[config.mk]
export PLATFORM = asap7
export DESIGN_NAME = trace_readout_sequencer
export DESIGN_NICKNAME = d
export VERILOG_FILES = /design/src/rtl/trace_readout_sequencer.sv
export SDC_FILE = /design/constraint.sdc
export NUM_CORES = 1
export LEC_CHECK = 0
export BUFFER_PORTS_ARGS = -buffer_cell BUFx2_ASAP7_75t_R
export CORE_MARGIN = 1
export CORE_UTILIZATION = 45
export CORNER = WC
export CTS_CLUSTER_SIZE = 40
export DETAILED_ROUTE_END_ITERATION = 8
export PLACE_DENSITY = 0.68
export SETUP_SLACK_MARGIN = 40.0
export SLEW_MARGIN = 20
export SYNTH_ARGS = -nofsm -noshare
export SYNTH_HDL_FRONTEND = slang
export SYNTH_SLANG_ARGS = --single-unit
[constraint.sdc]
# times in ps, capacitances in fF
create_clock -name CLK_I -period 1020 [get_ports CLK_I]
set_clock_uncertainty 5 [all_clocks]
set_input_delay 51 -clock CLK_I [delete_from_list [all_inputs] [get_ports CLK_I]]
set_output_delay 51 -clock CLK_I [all_outputs]
set_load 0.5 [all_outputs]
[src/rtl/trace_readout_sequencer.sv]
// Host-side sequencer for the stream trace buffer: writes one control word, polls
// status for the trigger flag, then drains a commanded number of words to a sink.
`timescale 1ns/1ps
module trace_readout_sequencer #(
    parameter int CTRL_W         = 8,
    parameter int STAT_W         = 8,
    parameter int DATA_W         = 32,
    parameter int CNT_W          = 16,
    parameter int TRIG_BIT       = 0,
    parameter int TIMEOUT_CYCLES = 65535
) (
    input  logic              CLK_I,
    input  logic              RST_I,
    input  logic              CMD_VALID_I,
    output logic              CMD_READY_O,
    input  logic [CTRL_W-1:0] CMD_CONTROL_I,
    input  logic [CNT_W-1:0]  CMD_WORDS_I,
    input  logic              ABORT_I,
    output logic              CONTROL_VALID_O,
    input  logic              CONTROL_READY_I,
    output logic [CTRL_W-1:0] CONTROL_O,
    input  logic              STATUS_VALID_I,
    output logic              STATUS_READY_O,
    input  logic [STAT_W-1:0] STATUS_I,
    input  logic              DATA_VALID_I,
    output logic              DATA_READY_O,
    input  logic [DATA_W-1:0] DATA_I,
    output logic              OUT_VALID_O,
    input  logic              OUT_READY_I,
    output logic [DATA_W-1:0] OUT_DATA_O,
    output logic              OUT_LAST_O,
    output logic              BUSY_O,
    output logic              DONE_O,
    output logic              ERR_O,
    output logic [CNT_W-1:0]  WORDS_DONE_O
);

    // Every port pair is valid/ready: a transfer happens on a cycle where both are
    // high, and the valid side holds its payload stable until that cycle.

    typedef enum logic [2:0] {
        IDLE      = 3'd0,
        CONFIG    = 3'd1,
        WAIT_TRIG = 3'd2,
        DRAIN     = 3'd3,
        DONE      = 3'd4
    } state_t;

    localparam logic [31:0] TIMEOUT_LIMIT = TIMEOUT_CYCLES;

    state_t            state;
    state_t            state_next;
    logic [CTRL_W-1:0] control_q;
    logic [CNT_W-1:0]  remaining;
    logic [CNT_W-1:0]  words_done;
    logic [31:0]       timer;
    logic [31:0]       timer_inc;
    logic              err_q;
    logic              out_valid_q;
    logic              out_last_q;
    logic [DATA_W-1:0] out_data_q;

    logic cmd_ready;
    logic control_valid;
    logic status_ready;
    logic data_ready;
    logic trig_seen;
    logic timer_expired;
    logic buf_xfer;
    logic sink_xfer;
    logic unused_status;

    assign unused_status = ^STATUS_I;
    assign trig_seen     = STATUS_VALID_I && STATUS_I[TRIG_BIT];
    assign timer_inc     = timer + 32'd1;
    // The expiry test looks at the incremented count, so the last waiting cycle is
    // the TIMEOUT_CYCLES-th one after entering WAIT_TRIG.
    assign timer_expired = (TIMEOUT_LIMIT != 32'd0) && (timer_inc == TIMEOUT_LIMIT);
    assign buf_xfer      = data_ready && DATA_VALID_I;
    assign sink_xfer     = out_valid_q && OUT_READY_I;

    always_ff @(posedge CLK_I) begin
        if (RST_I) begin
            state <= IDLE;
        end else begin
            state <= state_next;
        end
    end

    always_comb begin
        state_next    = state;
        cmd_ready     = 1'b0;
        control_valid = 1'b0;
        status_ready  = 1'b0;
        data_ready    = 1'b0;
        case (state)
            IDLE: begin
                cmd_ready = 1'b1;
                if (CMD_VALID_I) state_next = CONFIG;
            end
            CONFIG: begin
                control_valid = 1'b1;
                if (ABORT_I)              state_next = DONE;
                else if (CONTROL_READY_I) state_next = WAIT_TRIG;
            end
            WAIT_TRIG: begin
                status_ready = 1'b1;
                if (ABORT_I)            state_next = DONE;
                else if (trig_seen)     state_next = (remaining != '0) ? DRAIN : DONE;
                else if (timer_expired) state_next = DONE;
            end
            DRAIN: begin
                data_ready = (remaining != '0) && (!out_valid_q || OUT_READY_I);
                if (ABORT_I)                      state_next = DONE;
                else if (sink_xfer && out_last_q) state_next = DONE;
            end
            DONE: begin
                state_next = IDLE;
            end
            default: state_next = IDLE;
        endcase
    end

    always_ff @(posedge CLK_I) begin
        if (RST_I) begin
            control_q   <= '0;
            remaining   <= '0;
            words_done  <= '0;
            timer       <= '0;
            err_q       <= 1'b0;
            out_valid_q <= 1'b0;
            out_last_q  <= 1'b0;
            out_data_q  <= '0;
        end else begin
            case (state)
                IDLE: begin
                    if (CMD_VALID_I) begin
                        control_q  <= CMD_CONTROL_I;
                        remaining  <= CMD_WORDS_I;
                        words_done <= '0;
                        err_q      <= 1'b0;
                    end
                end
                CONFIG: begin
                    timer <= '0;
                    if (ABORT_I) err_q <= 1'b1;
                end
                WAIT_TRIG: begin
                    timer <= timer_inc;
                    if (ABORT_I || (!trig_seen && timer_expired)) err_q <= 1'b1;
                end
                DRAIN: begin
                    if (ABORT_I) begin
                        err_q       <= 1'b1;
                        out_valid_q <= 1'b0;
                        out_last_q  <= 1'b0;
                    end else begin
                        // A refill can only happen when the register is empty or being
                        // drained this cycle, so it overrides the sink-side clear.
                        if (buf_xfer) begin
                            out_valid_q <= 1'b1;
                            out_data_q  <= DATA_I;
                            out_last_q  <= (remaining == CNT_W'(1));
                            remaining   <= remaining - CNT_W'(1);
                        end else if (sink_xfer) begin
                            out_valid_q <= 1'b0;
                            out_last_q  <= 1'b0;
                        end
                        if (sink_xfer) words_done <= words_done + CNT_W'(1);
                    end
                end
                default: ;
            endcase
        end
    end

    assign CMD_READY_O     = cmd_ready && !RST_I;
    assign CONTROL_VALID_O = control_valid && !RST_I;
    assign STATUS_READY_O  = status_ready && !RST_I;
    assign DATA_READY_O    = data_ready && !RST_I;
    assign OUT_VALID_O     = out_valid_q && !RST_I;
    assign CONTROL_O       = control_q;
    assign OUT_DATA_O      = out_data_q;
    assign OUT_LAST_O      = out_last_q;
    assign BUSY_O          = (state != IDLE);
    assign DONE_O          = (state == DONE) && !RST_I;
    assign ERR_O           = err_q;
    assign WORDS_DONE_O    = words_done;

endmodule

==> results of run 1 <==
==> where the power goes <==
part	switching [W]	total [W]	internal [W]
clock network	0.0000374	0.0000616	0.0000242
logic	0.0000707	0.000138	0.0000664
registers	0.0000162	0.000140	0.000124
==> through the flow <==
step / cells / area (um2)
2_1_floorplan: 743 / 90.82
3_3_place_gp: 885 / 95.54
3_5_place_dp: 887 / 95.81
4_1_cts: 950 / 101.9
5_1_grt: 959 / 102.9
6_report: 959 / 102.9
==> worst max-delay path: cells and delay by family (launching register included) <==
family          cells  cell delay (ps)
compound gates      2              100
simple gates        6              446
buf+inv             1               86
flops               1              125
==> synth_stat cells (all sizes together), types with 14 or more instances <==
cell type,n
AND2,29
AND3,32
AO21,37
AO32,14
AOI21,14
BUF,96
DFFHQN,110
INV,89
NAND2,74
NOR2,25
OA21,22
OA211,50
OAI21,22
OR2,19
OR3,34
OR4,21
==> how the worst max path moves through the flow <==
stage / startpoint / to / slack (ps) / depth (start not counted)
after detailed placement: remaining[0]$_SDFFE_PP0P_ / OUT_DATA_O[29]$_SDFFE_PP0P_ / 262 / 9
final: remaining[0]$_SDFFE_PP0P_ / OUT_DATA_O[29]$_SDFFE_PP0P_ / 234 / 9
after CTS: remaining[0]$_SDFFE_PP0P_ / OUT_DATA_O[29]$_SDFFE_PP0P_ / 245 / 9
after global routing: remaining[0]$_SDFFE_PP0P_ / OUT_DATA_O[29]$_SDFFE_PP0P_ / 209 / 9
after global placement: remaining[0]$_SDFFE_PP0P_ / OUT_DATA_O[30]$_SDFFE_PP0P_ / 270 / 9
after floorplan: timer[3]$_SDFFE_PP0P_ / state[0]$_SDFFE_PP0P_ / 343 / 11
==> cells by family (layout without fill, tap and decap cells) <==
logic type / count (synthesis) / in the layout / share of synthesized area (%)
AND/OR/NAND/NOR: 261 / 261 / 27.34
flip-flops: 110 / 110 / 35.32
buffers and inverters: 185 / 297 / 13.42
XOR/XNOR: 10 / 10 / 1.798
AO/OA/AOI/OAI: 177 / 177 / 22.12
==> sequential cells by signal, summed over array words and instances, names as in the netlist <==
| name | cells |
|---|---|
| OUT_DATA_O | 32 |
| remaining | 16 |
| CONTROL_O | 8 |
| state | 3 |
| out_valid_q | 1 |
| WORDS_DONE_O | 16 |
| OUT_LAST_O | 1 |
| timer | 32 |
| ERR_O | 1 |
==> cells in the final DEF, fill, tap and decap left out, types with 9 or more instances in the layout <==
cell type	instances
OR3x1_ASAP7_75t_R	30
AO21x1_ASAP7_75t_R	36
OAI21x1_ASAP7_75t_R	22
AOI21x1_ASAP7_75t_R	14
OR4x1_ASAP7_75t_R	15
BUFx2_ASAP7_75t_R	185
OR2x2_ASAP7_75t_R	18
DFFHQNx1_ASAP7_75t_R	110
INVx1_ASAP7_75t_R	85
AO32x1_ASAP7_75t_R	14
AND4x1_ASAP7_75t_R	10
BUFx4_ASAP7_75t_R	9
AND2x2_ASAP7_75t_R	29
AND3x1_ASAP7_75t_R	31
OA21x2_ASAP7_75t_R	22
NAND2x1_ASAP7_75t_R	74
OA211x2_ASAP7_75t_R	50
NOR2x1_ASAP7_75t_R	24
==> timing repair <==
| item | CTS | global route |
|---|---|---|
| endpoints found under the setup margin | 0 | 0 |
| resized for setup | 0 | 0 |
| hold endpoints to repair | 47 | 5 |
| hold buffers | 47 | 5 |
==> layer usage <==
metal  GRT usage [%]  wire [um]  vias up
M5             2.901         71        0
M3             17.18        918      377
M6                 0          0        0
M7                 0          0        -
M1                 -          -     2709
M4             1.793        154       73
M2             19.52        733     3571
==> final cells by class <==
cell class                      count  area, um2  area share (%)
Clock buffer                       10      1.356           1.317
Timing Repair Buffer              192      14.59           14.18
Multi-Input combinational cell    448      46.55           45.22
Sequential cell                   110      32.08           31.16
Tap cell                          104      3.033           2.946
Clock inverter                      6      1.298           1.260
Inverter                           89      4.039           3.923
==> metrics.log, run 1 <==
INFO  metric run_status = complete, no violations
INFO  metric clk-insertion-delay-late = 102 ps
INFO  metric drt_drc_violations_left = 0
INFO  metric cellLeakagePower = 1365 nW
INFO  metric mappedNetlistArea = 90.82 um2
INFO  metric post_drt_via_cell_ratio = 7.018
INFO  metric unrepaired_setup_endpoints_after_global_routing = no
INFO  metric pre_cts_ws = 262.1 ps
INFO  metric wl_per_cell = 1.957 um
INFO  metric grt_overflow = 0
INFO  metric critPathCaptureType = flop
INFO  metric detailedPlacementHpwl = 1313 um
INFO  metric ctsRootBufferMaster = BUFx4_ASAP7_75t_R
INFO  metric finalWeightedCongestion = 0.5454
INFO  metric initial_standard_cell_utilization_of_the_core = 45.72%
INFO  metric synth.yosys.seq_area_share = 35.32%
INFO  metric worstReg2RegEnd = OUT_DATA_O[29]$_SDFFE_PP0P_
INFO  metric clock_tree.htree_level_count = 3
INFO  metric route.final.wire_length = 1877 um
INFO  metric timing.final.crit_share = 77.08%
INFO  metric cp-start-kind = flop
INFO  metric cts_tree = built
INFO  metric drt_iter0_drc = 168
INFO  metric cts_setup_buffers = 0
INFO  metric drt-pass1-iter-count = 4
INFO  metric final_critical_path_setup_slack = 233.8 ps
INFO  metric num_vias = 6730
INFO  metric ff2ff_path_depth = 9
INFO  metric worst_hold_path_stage_count = 3
INFO  metric post_synth_inst_count = 743
INFO  metric finished_core_util = 51.83%
INFO  metric clockBufferDepth = 2
INFO  metric antenna-diode-count = 0
INFO  metric worstPathArrival = 879 ps
INFO  metric powerDensity = 3301 nW/um2
INFO  metric die-area = 262.6 um2
INFO  metric synth.net_count = 815
INFO  metric timing.hold.ws = 5.378 ps
INFO  metric die_y = 16.21 um
INFO  metric netlist.top_cell.by_area = DFFHQNx1_ASAP7_75t_R
INFO  metric fin_total_pwr = 0.0003399 W
INFO  metric pin_count = 137
INFO  metric setup.worst_path.class = flop to flop
INFO  metric ys.flop_type = DFFHQNx1_ASAP7_75t_R
INFO  metric startpoint_of_the_tightest_hold_check_path = CMD_WORDS_I[12]
INFO  metric grt_max_degree = 57
INFO  metric setup_violations = 0
INFO  metric global_route.usage.total = 8.509%
INFO  metric setup_tns = 0 ps
INFO  metric count_of_input_and_output_buffers = 129
INFO  metric design.core.area = 198.6 um2
INFO  metric antenna_left = 0
INFO  metric synthArstFlopShare = 0%
INFO  metric clk_pin_slew = 53 ps
INFO  metric cts_made_buffers = 9
INFO  metric post_synth.cell_area_avg = 0.1222 um2
INFO  metric finalHoldViolations = 0
INFO  metric ys_warn_count = 1
INFO  metric worst-r2r-setup-slack = 234 ps
INFO  metric fmaxAchievable = 1272 MHz
INFO  metric hold_path_end = remaining[12]$_SDFFE_PP0P_
INFO  metric tightest_slew = 233.7 ps
INFO  metric finish.net_count = 922
INFO  metric area.growth.synth_to_final = 13.36%
INFO  metric crit_path_max_incr_delay = 125 ps
INFO  metric peakVddDrop = 1.571 mV
INFO  metric slowest_stage = DFFHQNx1_ASAP7_75t_R
INFO  metric worstPathMaxFanout = 33
INFO  metric post_synth_num_cell_types = 48
INFO  metric proportion_of_layout_cells_with_a_drive_suffix_above_1 = 42.34%
INFO  metric crit_required = 1113 ps
INFO  metric rows = 52
INFO  metric worstPathCellList = AND4x1 > AND5x2 > AND5x1 > AOI221x1 > NAND2x1 > OR2x2 > BUFx6f > NAND2x1 > OA211x2
INFO  metric slew_headroom = 26.96%
INFO  metric critPathMostFrequentCell = NAND2x1_ASAP7_75t_R
INFO  metric synth_top_cells_by_area = DFFHQNx1_ASAP7_75t_R, NAND2x1_ASAP7_75t_R, OA211x2_ASAP7_75t_R
INFO  metric synth_top_cell_area_share = 35.32%
INFO  metric cts_num_sinks = 110
INFO  metric max_cap_violations = 0
INFO  metric grt_first_pass_wirelength = 3005 um
INFO  metric regToRegStartpoint = remaining[0]$_SDFFE_PP0P_
INFO  metric timing.final.crit_period = 786.2 ps
INFO  metric final.fill_count = 986
INFO  metric hp-class = input pin to flop
INFO  metric maxSlewViolCount = 0
INFO  metric vias_in_the_first_global_route = 6431
INFO  metric synth_seq_cells = 110
INFO  metric fp.dieW = 16.21 um
(Power assumes the default switching activity.)
==> inputs of run 2 (changes only) <==
--- a/config.mk
+++ b/config.mk
@@ -5,6 +5,7 @@
 export SDC_FILE = /design/constraint.sdc
 export NUM_CORES = 1
 export LEC_CHECK = 0
+export ABC_AREA = 1
 export BUFFER_PORTS_ARGS = -buffer_cell BUFx2_ASAP7_75t_R
 export CORE_MARGIN = 1
 export CORE_UTILIZATION = 45
==> constraint.sdc (replaced) <==
# times in ps, capacitances in fF
create_clock -name CLK_I -period 751 [get_ports CLK_I]
set_clock_uncertainty 5 [all_clocks]
set_input_delay 37.55 -clock CLK_I [delete_from_list [all_inputs] [get_ports CLK_I]]
set_output_delay 37.55 -clock CLK_I [all_outputs]
set_load 0.5 [all_outputs]
==> run 2 against run 1 <==
Compared with the run above: wire length grew 7.1%; highest routed layer unchanged; count of clock-buffer cells in the layout is the same; die area grew 4.8%; global-route usage grew 0.42 points.
==> metrics.log, run 2 <==
INFO  metric layout.cells.most_common = BUFx2_ASAP7_75t_R (unchanged)
INFO  metric fp.dieW = 16.59 um (was 16.21 um)
INFO  metric global_route.usage.total = 8.930% (was 8.509%)
INFO  metric design.core.area = 207.9 um2 (was 198.6 um2)
INFO  metric cp-start-kind = flop (unchanged)
INFO  metric run_status = complete, no violations (unchanged)
INFO  metric ctsRootBufferMaster = BUFx4_ASAP7_75t_R (unchanged)
INFO  metric synth_seq_cells = 110 (unchanged)
INFO  metric drt-pass1-iter-count = 4 (unchanged)
INFO  metric die-area = 275.3 um2 (was 262.6 um2)
INFO  metric powerDensity = 3964 nW/um2 (was 3301 nW/um2)
INFO  metric pre_cts_ws = 126.3 ps (was 262.1 ps)
INFO  metric worstPathArrival = 741 ps (was 879 ps)
INFO  metric netlist.top_cell.by_area = DFFHQNx1_ASAP7_75t_R (unchanged)
INFO  metric grt_max_degree = 58 (was 57)
INFO  metric crit_required = 830 ps (was 1113 ps)
INFO  metric post_synth_num_cell_types = 45 (was 48)
INFO  metric post_drt_via_cell_ratio = 6.394 (was 7.018)
INFO  metric worst-r2r-setup-slack = 89 ps (was 234 ps)
INFO  metric worstPathMaxFanout = 28 (was 33)
INFO  metric rows = 53 (was 52)
INFO  metric hp-class = input pin to flop (unchanged)
INFO  metric critPathCaptureType = flop (unchanged)
INFO  metric power.share.clock = 19.4% (was 18.1%)
INFO  metric timing.final.crit_share = 88.22% (was 77.08%)
INFO  metric route.final.wire_length = 2010 um (was 1877 um)
INFO  metric initial_standard_cell_utilization_of_the_core = 46.09% (was 45.72%)
INFO  metric setup_violations = 0 (unchanged)
INFO  metric area.growth.synth_to_final = 23.24% (was 13.36%)
INFO  metric finish.net_count = 1086 (was 922)
INFO  metric synthArstFlopShare = 0% (unchanged)
INFO  metric cell_internal_pwr = 0.0002855 W (was 0.0002141 W)
INFO  metric clock_tree.htree_level_count = 3 (unchanged)
INFO  metric tightest_slew = 227.1 ps (was 233.7 ps)
INFO  metric max_cap_violations = 0 (unchanged)
INFO  metric synth.most_common_cell = INVx1_ASAP7_75t_R (was DFFHQNx1_ASAP7_75t_R)
INFO  metric maxSlewViolCount = 0 (unchanged)
INFO  metric ys.flop_type = DFFHQNx1_ASAP7_75t_R (unchanged)
INFO  metric drt_drc_violations_left = 0 (unchanged)
INFO  metric clockBufferDepth = 2 (unchanged)
INFO  metric synth_top_cells_by_area = DFFHQNx1_ASAP7_75t_R, NOR2x1_ASAP7_75t_R, NAND2x1_ASAP7_75t_R (was DFFHQNx1_ASAP7_75t_R, NAND2x1_ASAP7_75t_R, OA211x2_ASAP7_75t_R)
INFO  metric clk-insertion-delay-late = 105 ps (was 102 ps)
INFO  metric setup_tns = 0 ps (unchanged)
INFO  metric synth_top_cell_area_share = 33.48% (was 35.32%)
INFO  metric proportion_of_layout_cells_with_a_drive_suffix_above_1 = 39.06% (was 42.34%)
INFO  metric slew_headroom = 29.04% (was 26.96%)
INFO  metric cts_tree = built (unchanged)
INFO  metric finalHoldViolations = 0 (unchanged)
INFO  metric antenna_left = 0 (unchanged)
INFO  metric grt_first_pass_wirelength = 3245 um (was 3005 um)
INFO  metric pin_count = 137 (unchanged)
INFO  metric post_synth_inst_count = 787 (was 743)
INFO  metric unrepaired_setup_endpoints_after_global_routing = no (unchanged)
INFO  metric antenna-diode-count = 0 (unchanged)
INFO  metric clk_pin_slew = 55 ps (was 53 ps)
INFO  metric vias_in_the_first_global_route = 6794 (was 6431)
INFO  metric grt_overflow = 0 (unchanged)
INFO  metric wl_per_cell = 1.787 um (was 1.957 um)
INFO  metric power.switching_fraction = 38.69% (was 36.60%)
INFO  metric cts_num_sinks = 110 (unchanged)
INFO  metric commonest_cells_after_routing_fill_and_taps_aside = BUFx2_ASAP7_75t_R, DFFHQNx1_ASAP7_75t_R, INVx1_ASAP7_75t_R, NOR2x1_ASAP7_75t_R, NAND2x1_ASAP7_75t_R (was BUFx2_ASAP7_75t_R, DFFHQNx1_ASAP7_75t_R, INVx1_ASAP7_75t_R, NAND2x1_ASAP7_75t_R, OA211x2_ASAP7_75t_R)
INFO  metric final_critical_path_setup_slack = 88.50 ps (was 233.8 ps)
INFO  metric peakVddDrop = 2.023 mV (was 1.571 mV)
INFO  metric count_of_input_and_output_buffers = 129 (unchanged)
INFO  metric worstReg2RegEnd = OUT_DATA_O[12]$_SDFFE_PP0P_ (was OUT_DATA_O[29]$_SDFFE_PP0P_)
INFO  metric synth.yosys.seq_area_share = 33.48% (was 35.32%)
INFO  metric finalWeightedCongestion = 0.5699 (was 0.5454)
INFO  metric yosys-top-cells-count = INVx1_ASAP7_75t_R, DFFHQNx1_ASAP7_75t_R, NOR2x1_ASAP7_75t_R (was DFFHQNx1_ASAP7_75t_R, INVx1_ASAP7_75t_R, NAND2x1_ASAP7_75t_R)
INFO  metric mappedNetlistArea = 95.81 um2 (was 90.82 um2)
INFO  metric cp-endpoint = OUT_DATA_O[12]$_SDFFE_PP0P_ (was OUT_DATA_O[29]$_SDFFE_PP0P_)
INFO  metric share_seq_of_total_power = 40.5% (was 41.2%)
INFO  metric ff2ff_path_depth = 13 (was 9)
INFO  metric timing.final.crit_period = 662.5 ps (was 786.2 ps)
INFO  metric p_switching = 0.0001811 W (was 0.0001244 W)
INFO  metric ys_warn_count = 1 (unchanged)
INFO  metric detailedPlacementHpwl = 1437 um (was 1313 um)
INFO  metric synth.net_count = 859 (was 815)
INFO  metric num_vias = 7193 (was 6730)
INFO  metric post_synth.cell_area_avg = 0.1217 um2 (was 0.1222 um2)
INFO  metric drt_iter0_drc = 118 (was 168)
INFO  metric cellLeakagePower = 1463 nW (was 1365 nW)
INFO  metric fmaxAchievable = 1509 MHz (was 1272 MHz)
INFO  metric cts_made_buffers = 9 (unchanged)
INFO  metric regToRegStartpoint = remaining[0]$_SDFFE_PP0P_ (unchanged)
INFO  metric comb_power_share = 40.1% (was 40.6%)
INFO  metric setup.worst_path.class = flop to flop (unchanged)
INFO  metric crit_path_start = remaining[0]$_SDFFE_PP0P_ (unchanged)
INFO  metric die_y = 16.59 um (was 16.21 um)
-- run 2: layer usage --
metal / vias up / wire length, um / share of wire [%] / GRT usage, %
M1: 3010 / - / - / -
M2: 3783 / 817 / 41 / 20.06
M3: 325 / 944 / 47 / 17.35
M4: 75 / 185 / 9.2 / 4.066
M5: 0 / 63 / 3.1 / 2.126
M6: 0 / 0 / 0 / 0
M7: - / 0 / 0 / 0
-- run 2: repair_timing --
item,CTS,global route
endpoints found under the setup margin,0,0
setup buffers,0,0
hold buffers,105,10
endpoints found under the hold margin,56,10
resized for setup,0,0
-- run 2: stage by stage --
| stage | hold WS [ps] | utilization (%) | total power (W) | instances | area, um2 |
|---|---|---|---|---|---|
| floorplan | 42.50 | - | 0.0003423 | 787 | 95.81 |
| CTS | 0.01839 | 56.45 | 0.0004690 | 1115 | 117.3 |
| global placement | 71.86 | 51.12 | 0.0003737 | 994 | 106.3 |
| global route | 0.07011 | 56.80 | 0.0004854 | 1125 | 118.1 |
| detailed placement | 72.39 | 51.12 | 0.0003744 | 994 | 106.3 |
| finish | 2.480 | 56.80 | 0.0004681 | 1125 | 118.1 |
-- run 2: cell type report --
cell class | instances | area, um2
clock buffers | 10 | 1.356
clock inverters | 6 | 2.070
fillers | 1060 | 89.80
inverters | 114 | 5.103
multi-input cells | 525 | 55.67
flip-flops and latches | 110 | 32.08
well taps | 106 | 3.091
repair buffers | 254 | 18.71
-- run 2: logic make-up after synthesis --
logic type	Yosys count	share of synthesized area [%]
buffers and inverters	152	8.416
xor gates and xnor gates	11	1.857
and+or+nand+nor	304	31.23
AOI/OAI and AO/OA	210	25.02
DFF	110	33.48
-- run 2: worst min path at each step --
stage                          from  cells past startpoint  slack (ps)                          end
finish              CMD_WORDS_I[13]                      5           2   remaining[13]$_SDFFE_PP0P_
global placement         DATA_I[21]                      3          72  OUT_DATA_O[21]$_SDFFE_PP0P_
detailed placement        DATA_I[9]                      3          72   OUT_DATA_O[9]$_SDFFE_PP0P_
CTS                      DATA_I[10]                      5        0.02  OUT_DATA_O[10]$_SDFFE_PP0P_
global route        CMD_WORDS_I[13]                      5        0.07   remaining[13]$_SDFFE_PP0P_
floorplan                DATA_I[10]                      2          42  OUT_DATA_O[10]$_SDFFE_PP0P_
-- run 2: worst max-delay path, cell delays in order, from the launching register on --
cell                  delay, ps
DFFHQNx1_ASAP7_75t_R        117
AND2x2_ASAP7_75t_R           51
AND3x4_ASAP7_75t_R           49
AND2x2_ASAP7_75t_R           35
NAND2x1_ASAP7_75t_R          24
NAND2x1_ASAP7_75t_R          31
AOI21x1_ASAP7_75t_R          26
NAND2x1_ASAP7_75t_R          28
INVx1_ASAP7_75t_R            28
NAND2x2_ASAP7_75t_R          75
BUFx6f_ASAP7_75t_R           79
OAI21x1_ASAP7_75t_R          26
BUFx2_ASAP7_75t_R            37
AOI21x1_ASAP7_75t_R          21
-- run 2: power groups by stage --
| stage | logic, W | clock network (W) | registers, W |
|---|---|---|---|
| after global routing | 0.000199 | 0.0000954 | 0.000191 |
| after CTS | 0.000188 | 0.0000921 | 0.000189 |
| after floorplan | 0.000151 | 0 | 0.000192 |
| after detailed placement | 0.000179 | 0 | 0.000196 |
| final | 0.000188 | 0.0000907 | 0.000190 |
| after global placement | 0.000178 | 0 | 0.000196 |
==> inputs of run 3 (changes only) <==
--- a/config.mk
+++ b/config.mk
@@ -13,6 +13,7 @@
 export CTS_CLUSTER_SIZE = 40
 export DETAILED_ROUTE_END_ITERATION = 8
 export PLACE_DENSITY = 0.68
+export REMOVE_ABC_BUFFERS = 1
 export SETUP_SLACK_MARGIN = 40.0
 export SLEW_MARGIN = 20
 export SYNTH_ARGS = -nofsm -noshare
==> run 3 against run 2 <==
Compared with the run above: via count is 1.4% higher; sequential power about the same; combinational power barely moved; utilization decreased by 0.88 points; critical path depth fell by 1; clock power down 3.6%; worst setup slack better by 34 ps; die area did not move; sequential cell count unchanged; maximum frequency grew 5.4%; worst hold slack improved by 4.0 ps; largest cell class unchanged; largest power group unchanged.
==> metrics.log, run 3 (synthesis gave the netlist of run 2 again) <==
INFO  metric num_vias = 7291 (was 7193)
INFO  metric timing.final.crit_share = 83.72% (was 88.22%)
INFO  metric finalWeightedCongestion = 0.5614 (was 0.5699)
INFO  metric initial_standard_cell_utilization_of_the_core = 46.09% (unchanged)
INFO  metric die-area = 275.3 um2 (unchanged)
INFO  metric hp-class = input pin to flop (unchanged)
INFO  metric final_critical_path_setup_slack = 122.3 ps (was 88.50 ps)
INFO  metric ctsRootBufferMaster = BUFx4_ASAP7_75t_R (unchanged)
INFO  metric crit_required = 825 ps (was 830 ps)
INFO  metric cp-start-kind = flop (unchanged)
INFO  metric max_cap_violations = 0 (unchanged)
INFO  metric clk-insertion-delay-late = 103 ps (was 105 ps)
INFO  metric vias_in_the_first_global_route = 6896 (was 6794)
INFO  metric clockBufferDepth = 2 (unchanged)
INFO  metric post_cts_hold_buffer_count = 97 (was 105)
INFO  metric fp.dieW = 16.59 um (unchanged)
INFO  metric cts_num_sinks = 110 (unchanged)
INFO  metric commonest_cells_after_routing_fill_and_taps_aside = BUFx2_ASAP7_75t_R, DFFHQNx1_ASAP7_75t_R, INVx1_ASAP7_75t_R, NOR2x1_ASAP7_75t_R, NAND2x1_ASAP7_75t_R (unchanged)
INFO  metric wl_per_cell = 1.842 um (was 1.787 um)
INFO  metric grt_max_degree = 63 (was 58)
INFO  metric finalHoldViolations = 0 (unchanged)
INFO  metric design.core.area = 207.9 um2 (unchanged)
INFO  metric peakVddDrop = 1.777 mV (was 2.023 mV)
INFO  metric timing.final.crit_period = 628.7 ps (was 662.5 ps)
INFO  metric worstPathArrival = 702 ps (was 741 ps)
INFO  metric setup_tns = 0 ps (unchanged)
INFO  metric clock_tree.htree_level_count = 3 (unchanged)
INFO  metric cts_made_buffers = 9 (unchanged)
INFO  metric final_cells = 1108 (was 1125)
INFO  metric drt_iter0_drc = 159 (was 118)
INFO  metric worstPathMaxFanout = 16 (was 28)
INFO  metric fin_total_pwr = 0.0004634 W (was 0.0004681 W)
INFO  metric finished_core_util = 55.92% (was 56.80%)
INFO  metric rows = 53 (unchanged)
INFO  metric post_cts.resized_instances = 0 (unchanged)
INFO  metric layout.cells.most_common = BUFx2_ASAP7_75t_R (unchanged)
INFO  metric die_y = 16.59 um (unchanged)
INFO  metric tightest_slew = 229.9 ps (was 227.1 ps)
INFO  metric drt-pass1-iter-count = 3 (was 4)
INFO  metric unrepaired_setup_endpoints_after_global_routing = no (unchanged)
INFO  metric setup_violations = 0 (unchanged)
INFO  metric pre_cts_ws = 135.2 ps (was 126.3 ps)
INFO  metric pin_count = 137 (unchanged)
INFO  metric grt_overflow = 0 (unchanged)
INFO  metric drt_drc_violations_left = 0 (unchanged)
INFO  metric antenna-diode-count = 0 (unchanged)
INFO  metric route.final.wire_length = 2041 um (was 2010 um)
INFO  metric grt_first_pass_wirelength = 3280 um (was 3245 um)
INFO  metric antenna_left = 0 (unchanged)
INFO  metric setup.worst_path.class = flop to flop (unchanged)
INFO  metric clk_pin_slew = 56 ps (was 55 ps)
INFO  metric area.growth.synth_to_final = 21.32% (was 23.24%)
INFO  metric critPathCaptureType = flop (unchanged)
INFO  metric global_route.usage.total = 9.011% (was 8.930%)
INFO  metric detailedPlacementHpwl = 1461 um (was 1437 um)
INFO  metric count_of_input_and_output_buffers = 129 (unchanged)
INFO  metric finish.net_count = 1069 (was 1086)
INFO  metric slew_headroom = 28.15% (was 29.04%)
INFO  metric cellLeakagePower = 1442 nW (was 1463 nW)
INFO  metric post_drt_via_cell_ratio = 6.580 (was 6.394)
INFO  metric fmaxAchievable = 1590 MHz (was 1509 MHz)
INFO  metric run_status = complete, no violations (unchanged)
INFO  metric cts_setup_buffers = 0 (unchanged)
INFO  metric powerDensity = 3987 nW/um2 (was 3964 nW/um2)
INFO  metric cts_tree = built (unchanged)
INFO  metric final.fill_count = 1101 (was 1060)
INFO  metric maxSlewViolCount = 0 (unchanged)
INFO  metric number_of_placed_instances_taps_included = 995 (was 994)
INFO  metric worst-r2r-setup-slack = 122 ps (was 89 ps)
INFO  metric proportion_of_layout_cells_with_a_drive_suffix_above_1 = 38.02% (was 39.06%)
run 3: metrics by stage:
stage | area [um2] | hold WS, ps
floorplan | 92.80 | 23.87
global placement | 106.2 | 72.00
detailed placement | 106.2 | 72.66
CTS | 116.2 | 2.410
global route | 116.2 | 0.2306
finish | 116.2 | 6.505
run 3: worst paths after layout:
path | cells past startpoint | end | startpoint
setup / recovery | 12 | OUT_DATA_O[3]$_SDFFE_PP0P_ | remaining[0]$_SDFFE_PP0P_
hold / removal | 5 | OUT_DATA_O[15]$_SDFFE_PP0P_ | DATA_I[15]
setup reg to reg | 12 | OUT_DATA_O[3]$_SDFFE_PP0P_ | remaining[0]$_SDFFE_PP0P_
hold reg to reg | 1 | OUT_DATA_O[28]$_SDFFE_PP0P_ | OUT_DATA_O[28]$_SDFFE_PP0P_
run 3: report_power, final:
part	total (W)	internal, W	switching [W]
Combinational	0.000187	0.0000821	0.000103
Sequential	0.000189	0.000168	0.0000211
Clock	0.0000874	0.0000344	0.0000529
run 3: final cells by class:
type                    instances  area [um2]  area share [%]
clock buffers                  11       1.473           1.267
clock inverters                 5       1.458           1.254
inverters                     114       5.103           4.390
multi-input cells             525       55.67           47.89
flip-flops and latches        110       32.08           27.60
well taps                     106       3.091           2.659
repair buffers                237       17.36           14.94
run 3: per-layer routing:
metal	up-vias	wire, um	share of wire (%)	GRT usage, %
M4	67	199	9.8	4.150
M7	-	0	0	0
M3	366	961	47	17.53
M2	3883	819	40	20.26
M1	2975	-	-	-
M6	0	0	0	0
M5	0	60	2.9	2.024
run 3: worst max-delay path, stage by stage, from the launching register on:
cell	delay [ps]
DFFHQNx1_ASAP7_75t_R	117
AND2x2_ASAP7_75t_R	50
AND3x4_ASAP7_75t_R	48
AND2x2_ASAP7_75t_R	35
NAND2x1_ASAP7_75t_R	22
NAND2x1_ASAP7_75t_R	30
AOI21x1_ASAP7_75t_R	25
NAND2x1_ASAP7_75t_R	27
INVx1_ASAP7_75t_R	28
NAND2x2_ASAP7_75t_R	68
BUFx3_ASAP7_75t_R	85
OAI21x1_ASAP7_75t_R	29
AOI21x1_ASAP7_75t_R	26
